File: config.mk
export PLATFORM = ihp-sg13g2
export DESIGN_NAME = multi_vc_in_port_fifo
export DESIGN_NICKNAME = d
export VERILOG_FILES = /design/src/rtl/connect_vc_pkg.sv /design/src/rtl/vc_flit_fifo.sv /design/src/rtl/multi_vc_in_port_fifo.sv
export SDC_FILE = /design/constraint.sdc
export NUM_CORES = 1
export LEC_CHECK = 0
export ABC_AREA = 1
export ABC_CLOCK_PERIOD_IN_PS = 3450
export BUFFER_PORTS_ARGS = -buffer_cell sg13g2_buf_2
export CAP_MARGIN = 20
export CELL_PAD_IN_SITES_DETAIL_PLACEMENT = 2
export CELL_PAD_IN_SITES_GLOBAL_PLACEMENT = 2
export CORE_ASPECT_RATIO = 1.75
export CORE_MARGIN = 22
export CORE_UTILIZATION = 25
export CTS_BUF_LIST = sg13g2_buf_4 sg13g2_buf_8
export DETAILED_ROUTE_END_ITERATION = 6
export PLACE_DENSITY_LB_ADDON = 0.2
export SLEW_MARGIN = 20
export SYNTH_ARGS = -nofsm -noshare
export SYNTH_HDL_FRONTEND = slang
export SYNTH_SLANG_ARGS = --single-unit
File: constraint.sdc
create_clock -name CLK -period 3.45 [get_ports CLK]
set_input_delay 0.69 -clock CLK [delete_from_list [all_inputs] [get_ports CLK]]
set_output_delay 0.69 -clock CLK [all_outputs]
set_load 0.005 [all_outputs]
File: src/rtl/connect_vc_pkg.sv
// Shared types and default sizes for the multi-VC injection port.
package connect_vc_pkg;

  localparam int unsigned VC_BITS_DEF     = 1;
  localparam int unsigned DEPTH_DEF       = 4;
  localparam int unsigned CREDIT_INIT_DEF = 4;
  localparam int unsigned FLIT_WIDTH_DEF  = 32;

  localparam int unsigned FLIT_VALID_BIT = FLIT_WIDTH_DEF - 1;
  localparam int unsigned VC_FIELD_LSB   = 0;
  localparam int unsigned VC_FIELD_MSB   = VC_FIELD_LSB + VC_BITS_DEF - 1;

  typedef logic [VC_BITS_DEF-1:0]             vc_t;
  typedef logic [$clog2(CREDIT_INIT_DEF):0]   credit_t;

  typedef struct packed {
    logic valid;
    vc_t  vc;
  } credit_ret_t;

endpackage

File: src/rtl/vc_flit_fifo.sv
// Single-VC registered FIFO; full/empty disambiguated by a maybe_full bit.
module vc_flit_fifo #(
  parameter int unsigned DATA_W = 32,
  parameter int unsigned DEPTH  = 4
) (
  input  logic              clk,
  input  logic              rst_n,
  input  logic [DATA_W-1:0] enq_data,
  input  logic              enq_valid,
  output logic              enq_ready,
  output logic [DATA_W-1:0] deq_data,
  output logic              deq_valid,
  input  logic              deq_ready
);

  localparam int unsigned PTR_W = $clog2(DEPTH);

  logic [DATA_W-1:0] r_mem [DEPTH];
  logic [PTR_W-1:0]  r_enq_ptr;
  logic [PTR_W-1:0]  r_deq_ptr;
  logic              r_maybe_full;

  logic w_ptr_eq;
  logic w_full;
  logic w_empty;
  logic w_enq;
  logic w_deq;

  assign w_ptr_eq  = (r_enq_ptr == r_deq_ptr);
  assign w_full    = w_ptr_eq && r_maybe_full;
  assign w_empty   = w_ptr_eq && !r_maybe_full;
  assign enq_ready = !w_full;
  assign deq_valid = !w_empty;
  assign deq_data  = r_mem[r_deq_ptr];
  assign w_enq     = enq_valid && !w_full;
  assign w_deq     = deq_ready && !w_empty;

  always_ff @(posedge clk or negedge rst_n) begin
    if (!rst_n) begin
      r_enq_ptr    <= '0;
      r_deq_ptr    <= '0;
      r_maybe_full <= 1'b0;
    end else begin
      if (w_enq) r_enq_ptr <= r_enq_ptr + PTR_W'(1);
      if (w_deq) r_deq_ptr <= r_deq_ptr + PTR_W'(1);
      if (w_enq != w_deq) r_maybe_full <= w_enq;
    end
  end

  // Storage is data only; reset discards contents by clearing the pointers.
  always_ff @(posedge clk) begin
    if (w_enq) r_mem[r_enq_ptr] <= enq_data;
  end

endmodule

File: src/rtl/multi_vc_in_port_fifo.sv
// Multi-VC injection port: per-VC FIFOs, per-VC credit counters and a
// round-robin arbiter driving the router putFlit/getCredits interface.
module multi_vc_in_port_fifo
  import connect_vc_pkg::*;
#(
  parameter int unsigned NUM_VCS     = 2,
  parameter int unsigned VC_BITS     = VC_BITS_DEF,
  parameter int unsigned DEPTH       = DEPTH_DEF,
  parameter int unsigned CREDIT_INIT = CREDIT_INIT_DEF,
  parameter int unsigned FLIT_WIDTH  = FLIT_WIDTH_DEF,
  parameter int unsigned VC_LSB      = VC_FIELD_LSB
) (
  input  logic                  CLK,
  input  logic                  RST_N,
  input  logic [FLIT_WIDTH-1:0] put_flit,
  input  logic [VC_BITS-1:0]    put_vc,
  input  logic                  put_flit_valid,
  output logic [NUM_VCS-1:0]    put_flit_ready,
  output logic [FLIT_WIDTH-1:0] send_ports_putFlit_flit_in,
  output logic                  EN_send_ports_putFlit,
  input  logic [VC_BITS:0]      send_ports_getCredits,
  output logic                  EN_send_ports_getCredits,
  output logic                  credit_err
);

  localparam int unsigned CRED_W = $clog2(CREDIT_INIT) + 1;
  localparam logic [CRED_W-1:0] CRED_MAX = CRED_W'(CREDIT_INIT);

  typedef struct packed {
    logic               valid;
    logic [VC_BITS-1:0] vc;
  } cret_t;

  cret_t                 w_ret;
  logic                  w_put_vc_ok;
  logic                  w_ret_vc_ok;
  logic [NUM_VCS-1:0]    w_enq_valid;
  logic [NUM_VCS-1:0]    w_enq_ready;
  logic [NUM_VCS-1:0]    w_deq_valid;
  logic [NUM_VCS-1:0]    w_elig;
  logic [NUM_VCS-1:0]    w_send;
  logic [NUM_VCS-1:0]    w_ret_hit;
  logic [NUM_VCS-1:0]    w_ovf;
  logic [FLIT_WIDTH-1:0] w_deq_data [NUM_VCS];
  logic                  w_grant_vld;
  logic [VC_BITS-1:0]    w_grant;
  logic [FLIT_WIDTH-1:0] w_flit;
  logic                  w_err_set;

  logic [CRED_W-1:0]     r_credits [NUM_VCS];
  logic [VC_BITS-1:0]    r_ptr;
  logic                  r_credit_err;

  assign w_ret       = send_ports_getCredits;
  assign w_put_vc_ok = (32'(put_vc) < NUM_VCS);
  assign w_ret_vc_ok = (32'(w_ret.vc) < NUM_VCS);

  for (genvar v = 0; v < NUM_VCS; v++) begin : g_vc
    assign w_enq_valid[v] = put_flit_valid && w_put_vc_ok && (put_vc == VC_BITS'(v));
    assign w_ret_hit[v]   = w_ret.valid && w_ret_vc_ok && (w_ret.vc == VC_BITS'(v));
    assign w_send[v]      = w_grant_vld && (w_grant == VC_BITS'(v));
    assign w_elig[v]      = w_deq_valid[v] && (r_credits[v] != '0);
    assign w_ovf[v]       = w_ret_hit[v] && !w_send[v] && (r_credits[v] == CRED_MAX);

    vc_flit_fifo #(
      .DATA_W (FLIT_WIDTH),
      .DEPTH  (DEPTH)
    ) u_fifo (
      .clk       (CLK),
      .rst_n     (RST_N),
      .enq_data  (put_flit),
      .enq_valid (w_enq_valid[v]),
      .enq_ready (w_enq_ready[v]),
      .deq_data  (w_deq_data[v]),
      .deq_valid (w_deq_valid[v]),
      .deq_ready (w_send[v])
    );
  end

  assign put_flit_ready = w_enq_ready;

  // Lowest eligible VC at/after ptr wins; otherwise wrap to the lowest eligible.
  always_comb begin
    w_grant_vld = 1'b0;
    w_grant     = '0;
    for (int j = int'(NUM_VCS) - 1; j >= 0; j--) begin
      if (w_elig[j]) begin
        w_grant_vld = 1'b1;
        w_grant     = VC_BITS'(j);
      end
    end
    for (int j = int'(NUM_VCS) - 1; j >= 0; j--) begin
      if (w_elig[j] && (j >= int'(r_ptr))) w_grant = VC_BITS'(j);
    end
  end

  always_comb begin
    w_flit = '0;
    if (w_grant_vld) begin
      w_flit                     = w_deq_data[w_grant];
      w_flit[FLIT_WIDTH-1]       = 1'b1;
      w_flit[VC_LSB +: VC_BITS]  = w_grant;
    end
  end

  assign send_ports_putFlit_flit_in = w_flit;
  assign EN_send_ports_putFlit      = w_grant_vld;
  assign EN_send_ports_getCredits   = 1'b1;

  assign w_err_set = (|w_ovf)
                   || (put_flit_valid && !w_put_vc_ok)
                   || (w_ret.valid && !w_ret_vc_ok);

  // Send and return on the same VC cancel; overflowing returns saturate.
  always_ff @(posedge CLK or negedge RST_N) begin
    if (!RST_N) begin
      for (int v = 0; v < int'(NUM_VCS); v++) r_credits[v] <= CRED_MAX;
    end else begin
      for (int v = 0; v < int'(NUM_VCS); v++) begin
        if (w_send[v] && !w_ret_hit[v])
          r_credits[v] <= r_credits[v] - CRED_W'(1);
        else if (w_ret_hit[v] && !w_send[v] && (r_credits[v] != CRED_MAX))
          r_credits[v] <= r_credits[v] + CRED_W'(1);
      end
    end
  end

  always_ff @(posedge CLK or negedge RST_N) begin
    if (!RST_N) begin
      r_ptr        <= '0;
      r_credit_err <= 1'b0;
    end else begin
      if (w_grant_vld)
        r_ptr <= (32'(w_grant) == NUM_VCS - 1) ? '0 : w_grant + VC_BITS'(1);
      if (w_err_set) r_credit_err <= 1'b1;
    end
  end

  assign credit_err = r_credit_err;

endmodule

==> results.md, run 1 <==
- Outcome: finished, final reports clean
- Resized Gates After CTS: 0
- Metal2 Use GR: 16.3%
- Hold Vio Cnt, Final: 0
- Diode count: 0
- Vias in the first global route: 11.4k
- Initial antenna violation count: 0
- Slew of the pin with the lowest slew margin: 0.544 ns
- Core Area: 0.0938 mm2
- PwrDens: 483 mW/mm2
- Drt drc: 0
- Max-fanout violation count: 0
- Yosys reg bits: 258
- Crit path cell chain: xnor2_1, nand3_1, nand2_1, o21ai_1, buf_8, buf_1, o21ai_1, buf_2
- Clock skew: 0.00576 ns
- Slew Viols, Final: 0
- IR drop worst, VDD: 8.99 mV
- Share of the synthesized area in the top cell type: 53.5%
- WS Path Type: reg -> out
- Fraction of layout cells with a size suffix above 1: 15.6%
- Ys Warns: 1
- GR Overflow Total: 0
- Port-buffer cells: 71
- Number of vias per cell: 5.61
- Syn avg cell area: 17.0 um2
- Post-Layout Inst Area: 0.0264 mm2
- Worst-skew pair later-pin latency: 0.31 ns
- Worst-path clk slew: 0.03 ns
- Fmax: 362 MHz
- Tap cells: 0
- DR vias: 10.0k
- Setup TNS: 0 ns
- Max Buffers Root-to-Sink: 3
- Final nets: 1818
- Area of the mapped netlist: 0.0236 mm2
- Die Area: 0.125 mm2
- CP max stage delay: 0.44 ns
- Hold buffer count at cts: 0
- Unique masters post-synth: 27
- Unrepaired setup endpoints after global routing: no
- Leading cell type in the layout, fill and taps excluded: nand2_1
- Die Width: 276 um
- Initial cell density of the core: 25.2%
- GR peak layer: Metal2
- Largest net degree at the start of global routing: 9
- First-pass GRT wire length: 85300 um
- DRT iter0 DRCs: 373
- I/O pin count: 75
- Arrival @ worst endpoint: 2.07 ns
- Die Span Y: 451 um
- LEAKAGE: 4.25 uW
- Ranking of synthesized cells by area: dfrbpq_1 53%, nand2_1 10%, o21ai_1 9.3%, buf_8 4.6%, a21oi_1 4.5%
- RD Place Congestion: 0.503
- Pre-antenna DRT Iters: 4
- Final min period: 2.76 ns
- Delay-heaviest family, CP: compound AO/OA/AOI/OAI gates
- FP Rows: 107
- Routing usage on Metal4: 0%
- Number of max-cap violations: 0
- Area grow syn2layout: 11.8%
- Count of final setup violators: 0
- H-tree levels: 3
- Largest driver fanout on the critical path: 8
- Most frequent cells in the layout: 329 x nand2_1, 258 x dfrbpq_1, 241 x o21ai_1, 241 x tiehi, 126 x buf_1
- Slowest CP cell: o21ai_1
- Seq/Total Area, Yosys: 53.5%
- DRT Wirelength: 56100 um
- Mapped Cells: 1391
- Crit. End Element: output port
- Post-CTS Setup Repair Bufs: 0
- Worst min path class: reg -> reg
- Root Buffer: buf_8
- Post-detail-place hpwl: 43000 um
- TritonCTS buffer count: 42
- Most frequent cell on the critical path: o21ai_1
- Routed len/inst: 31.4 um
- WP buf/inv: 3
- Period utilization: 80.1%
- Worst EP required: 2.76 ns
- Metal3 usage: 8.68%
- Placed cell area: 0.0252 mm2
- Normalized max-slew margin: 78.3%
- Post-route ant nets: 0
- CTS tree: built
- Post-synth top area cell: dfrbpq_1
- Clk sinks: 258
- Total track usage: 6.05%
- Setup crit start kind: flop
## cell families (layout without fill, tap and decap cells)
group / after synthesis / in the layout / synth area share [%]
and+or+nand+nor: 441 / 441 / 14.9
AOI/OAI and AO/OA: 478 / 478 / 20.4
xor gates and xnor gates: 12 / 12 / 0.737
other: 1 / 241 / 0.0307
DFF: 258 / 258 / 53.5
muxes: 5 / 5 / 0.384
buffers and inverters: 196 / 351 / 10.0
## synth_stat cells (all sizes together)
cell type  instances
o21ai            241
buf              108
nor2b              5
inv               88
a22oi             35
nand2            340
nor2              75
tiehi              1
xnor2             12
mux2               5
dfrbpq           258
nand3             19
a21o              25
nand4              1
a21oi            177
nand2b             1
## layer usage
metal	up-vias	wire, um
Metal1	5360	-
Metal2	4627	33500
Metal3	26	22400
Metal4	0	172
Metal5	-	0
## final timing paths
| path | cells after the start | slack [ns] | from | end |
|---|---|---|---|---|
| min reg2reg | 2 | 0.29 | g_vc[0].u_fifo.r_mem[0][24] | g_vc[0].u_fifo.r_mem[0][24] |
| min in group asynchronous | 1 | 0.57 | RST_N | r_credits[5] |
| max reg2reg | 11 | 1.38 | g_vc[0].u_fifo.r_deq_ptr[0] | g_vc[0].u_fifo.r_mem[3][8] |
| min | 2 | 0.29 | g_vc[0].u_fifo.r_mem[0][24] | g_vc[0].u_fifo.r_mem[0][24] |
| max | 8 | 0.69 | g_vc[1].u_fifo.r_deq_ptr[0] | send_ports_putFlit_flit_in[3] |
| max in group asynchronous | 3 | 2.26 | RST_N | g_vc[0].u_fifo.r_deq_ptr[0] |
## flip-flops by register name, indices dropped and copies added (netlist names)
name and flops:
r_ptr 1, g_vc.u_fifo.r_enq_ptr 4, g_vc.u_fifo.r_mem 240, r_credits 6
g_vc.u_fifo.r_maybe_full 2, credit_err 1, g_vc.u_fifo.r_deq_ptr 4
## area by class of cell
cell class	count	area (um2)
tie cells	241	1750
repair buffers	213	1730
clock inverters	1	18.1
multi-input cells	936	8620
flip-flops and latches	258	12600
fillers	6747	67400
clock buffers	49	1160
inverters	88	499
## stage by stage
step	hold slack (ns)	util (%)	power [uW]	instances	setup slack (ns)
floorplan	0.266	-	9370	1631	1.84
global placement	0.277	26.9	10900	1736	0.881
detailed placement	0.281	26.9	11100	1736	0.898
CTS	0.293	28.2	13000	1786	0.531
global route	0.307	28.2	13700	1786	0.334
finish	0.289	28.2	12800	1786	0.687
## power by group
part	internal [uW]	switching (uW)
registers	6000	517
clock network	1050	863
logic	1630	2690
## worst min-delay path: cells and delay by family, from the launching register on
kind	cells	cell delay [ns]
compound gates	1	0.04
simple gates	1	0.04
flops	1	0.18
Note: power is estimated with default switching activity, not from simulation.
==> run 2, diff against run 1 <==
--- a/config.mk
+++ b/config.mk
@@ -6,7 +6,7 @@
 export NUM_CORES = 1
 export LEC_CHECK = 0
 export ABC_AREA = 1
-export ABC_CLOCK_PERIOD_IN_PS = 3450
+export ABC_CLOCK_PERIOD_IN_PS = 2400
 export BUFFER_PORTS_ARGS = -buffer_cell sg13g2_buf_2
 export CAP_MARGIN = 20
 export CELL_PAD_IN_SITES_DETAIL_PLACEMENT = 2
==> constraint.sdc (replaced) <==
create_clock -name CLK -period 2.4 [get_ports CLK]
set_input_delay 0.48 -clock CLK [delete_from_list [all_inputs] [get_ports CLK]]
set_output_delay 0.48 -clock CLK [all_outputs]
set_load 0.005 [all_outputs]
==> run 2 against run 1 <==
Non-clock buffer count rose by 21. Via count increased by 0.61%. Sequential share of layout area fell by 0.38 points. First-iteration DRC count decreased by 12%. Clock skew up 0.0024 ns. Design area increased by 0.84%. Critical path type unchanged.
==> results.md, run 2 (synthesized netlist as in run 1, its figures left out) <==
- DR vias: 10.1k
- Hold buffer count at cts: 0
- Fmax: 458 MHz
- Hold Startpoint: g_vc[1].u_fifo.r_mem[0][16]
- Hold Vio Cnt, Final: 0
- GR Overflow Total: 0
- Seq pwr share: 51.0%
- Crit. End Element: output port
- Drt drc: 0
- P_int: 12500 uW
- Critical path origin: g_vc[0].u_fifo.r_enq_ptr[0]
- Reg2reg end: g_vc[1].u_fifo.r_mem[1][24]
- Max-fanout violation count: 0
- Final WS setup: 0.215 ns
- Largest net degree at the start of global routing: 9
- Slew of the pin with the lowest slew margin: 0.310 ns
- Period utilization: 91.1%
- Leading cell type in the layout, fill and taps excluded: nand2_1
- Routing usage on Metal4: 0%
- Root Buffer: buf_8
- Unrepaired setup endpoints after global routing: no
- Metal2 Use GR: 16.2%
- Reg2Reg Depth: 10
- TritonCTS buffer count: 42
- RD Place Congestion: 0.502
- WHS Path Cells: 2
- R2R Path Start: g_vc[1].u_fifo.r_deq_ptr[0]
- DRT iter0 DRCs: 329
- WS Path Type: reg -> out
- Initial cell density of the core: 25.2%
- H-tree levels: 3
- I/O pin count: 75
- Arrival @ worst endpoint: 1.71 ns
- R2r setup slk: 0.74 ns
- IR drop worst, VDD: 23.6 mV
- Post-detail-place hpwl: 43500 um
- First-pass GRT wire length: 83800 um
- Max reg flops: 240
- Net Sw Frac: 31.8%
- Slowest CP cell: dfrbpq_1
- Largest Register: g_vc.u_fifo.r_mem
- LEAKAGE: 4.25 uW
- Slew Viols, Final: 0
- Worst EP required: 1.92 ns
- Die Area: 0.125 mm2
- Die Span Y: 451 um
- Worst min path class: reg -> reg
- Final min period: 2.19 ns
- Sw Pwr: 5840 uW
- Vias in the first global route: 11.3k
- Clk sinks: 258
- Post-route ant nets: 0
- Worst-path clk slew: 0.03 ns
- Largest driver fanout on the critical path: 8
- Number of max-cap violations: 0
- Routed len/inst: 30.7 um
- Pre-antenna DRT Iters: 4
- Crit path cell chain: xnor2_1, nand2_2, nor2_2, nor2b_2, nand2_2, nand2_2, inv_8, buf_2, buf_2, nand2_1, o21ai_1, buf_2
- Setup crit start kind: flop
- Diode count: 0
- Total track usage: 5.93%
- Outcome: finished, final reports clean
- Storage cell area: 0.0126 mm2
- Place WS: 0.352 ns
- CTS tree: built
- Fraction of layout cells with a size suffix above 1: 16.6%
- Post-Route Utilization: 28.4%
- Initial antenna violation count: 0
- PwrDens: 690 mW/mm2
- Port-buffer cells: 71
- Largest regs: g_vc.u_fifo.r_mem x240, r_credits x6
- Post-Layout Inst Area: 0.0266 mm2
- GR peak layer: Metal2
- Tap cells: 0
- Clock skew: 0.00814 ns
- FP Rows: 107
- Normalized max-slew margin: 87.7%
- Combinational power share: 34.3%
- Number of vias per cell: 5.57
- WHS Endpoint: g_vc[1].u_fifo.r_mem[0][16]
- Multi-input combinational cell area: 0.00862 mm2
- Placed cell area: 0.0254 mm2
- CP max stage delay: 0.25 ns
- Count of final setup violators: 0
- Most frequent cells in the layout: 329 x nand2_1, 255 x dfrbpq_1, 241 x o21ai_1, 241 x tiehi, 130 x buf_1
- Max Buffers Root-to-Sink: 3
- Worst-skew pair later-pin latency: 0.30 ns
- Setup TNS: 0 ns
- # fillers: 6734
- Clock share of power: 14.8%
- Metal3 usage: 8.38%
- Area grow syn2layout: 12.7%
- Core Area: 0.0938 mm2
- Die Width: 276 um
- Final nets: 1839
- DRT Wirelength: 55400 um
[run 2: how the worst max path moves through the flow]
stage	slack, ns	depth (start not counted)	end
after floorplan	1.00	11	send_ports_putFlit_flit_in[10]
after global placement	0.37	8	send_ports_putFlit_flit_in[25]
after detailed placement	0.35	8	send_ports_putFlit_flit_in[25]
after CTS	0.008	12	send_ports_putFlit_flit_in[6]
after global routing	0.007	11	send_ports_putFlit_flit_in[6]
final	0.21	12	send_ports_putFlit_flit_in[6]
[run 2: critical path, delay by kind of cell (launching register included)]
family,cells,cell delay [ns]
buffers and inverters,4,0.50
AND/OR/NAND/NOR,6,0.41
flip-flops,1,0.25
XOR/XNOR,1,0.15
AO/OA/AOI/OAI,1,0.09
[run 2: area by class of cell]
| class | count | share of cell area (%) |
|---|---|---|
| Clock buffer | 49 | 4.34 |
| Clock inverter | 1 | 0.0681 |
| Inverter | 88 | 1.90 |
| Multi-Input combinational cell | 936 | 32.4 |
| Sequential cell | 258 | 47.5 |
| Tie cell | 241 | 6.57 |
| Timing Repair Buffer | 234 | 7.30 |
[run 2: routing by layer]
metal   part of all wire (%)  vias up  wire [um]
Metal1                     -     5423          -
Metal2                    61     4612      33800
Metal3                    39       37      21500
Metal4                  0.31        2        173
Metal5                 0.013        -          7
[run 2: what timing repair did]
action,4_1_cts,5_1_grt
gates cloned,0,0
resized for setup,3,6
setup endpoints to repair,3,19
setup buffers,0,1
pin swaps,0,1
[run 2: metrics by stage]
stage	cells	total power (uW)	hold WS [ns]
after floorplan	1631	13500	0.266
after global placement	1756	15800	0.278
after detailed placement	1756	15900	0.282
after CTS	1806	18700	0.292
after global routing	1807	19700	0.293
final	1807	18400	0.292
[run 2: power groups by stage]
stage          combinational, uW  clock, uW  sequential [uW]
2_1_floorplan               4290          0             9170
3_3_place_gp                6370          0             9400
3_5_place_dp                6480          0             9440
4_1_cts                     6530       2800             9390
5_1_grt                     7250       2970             9520
6_report                    6300       2710             9370
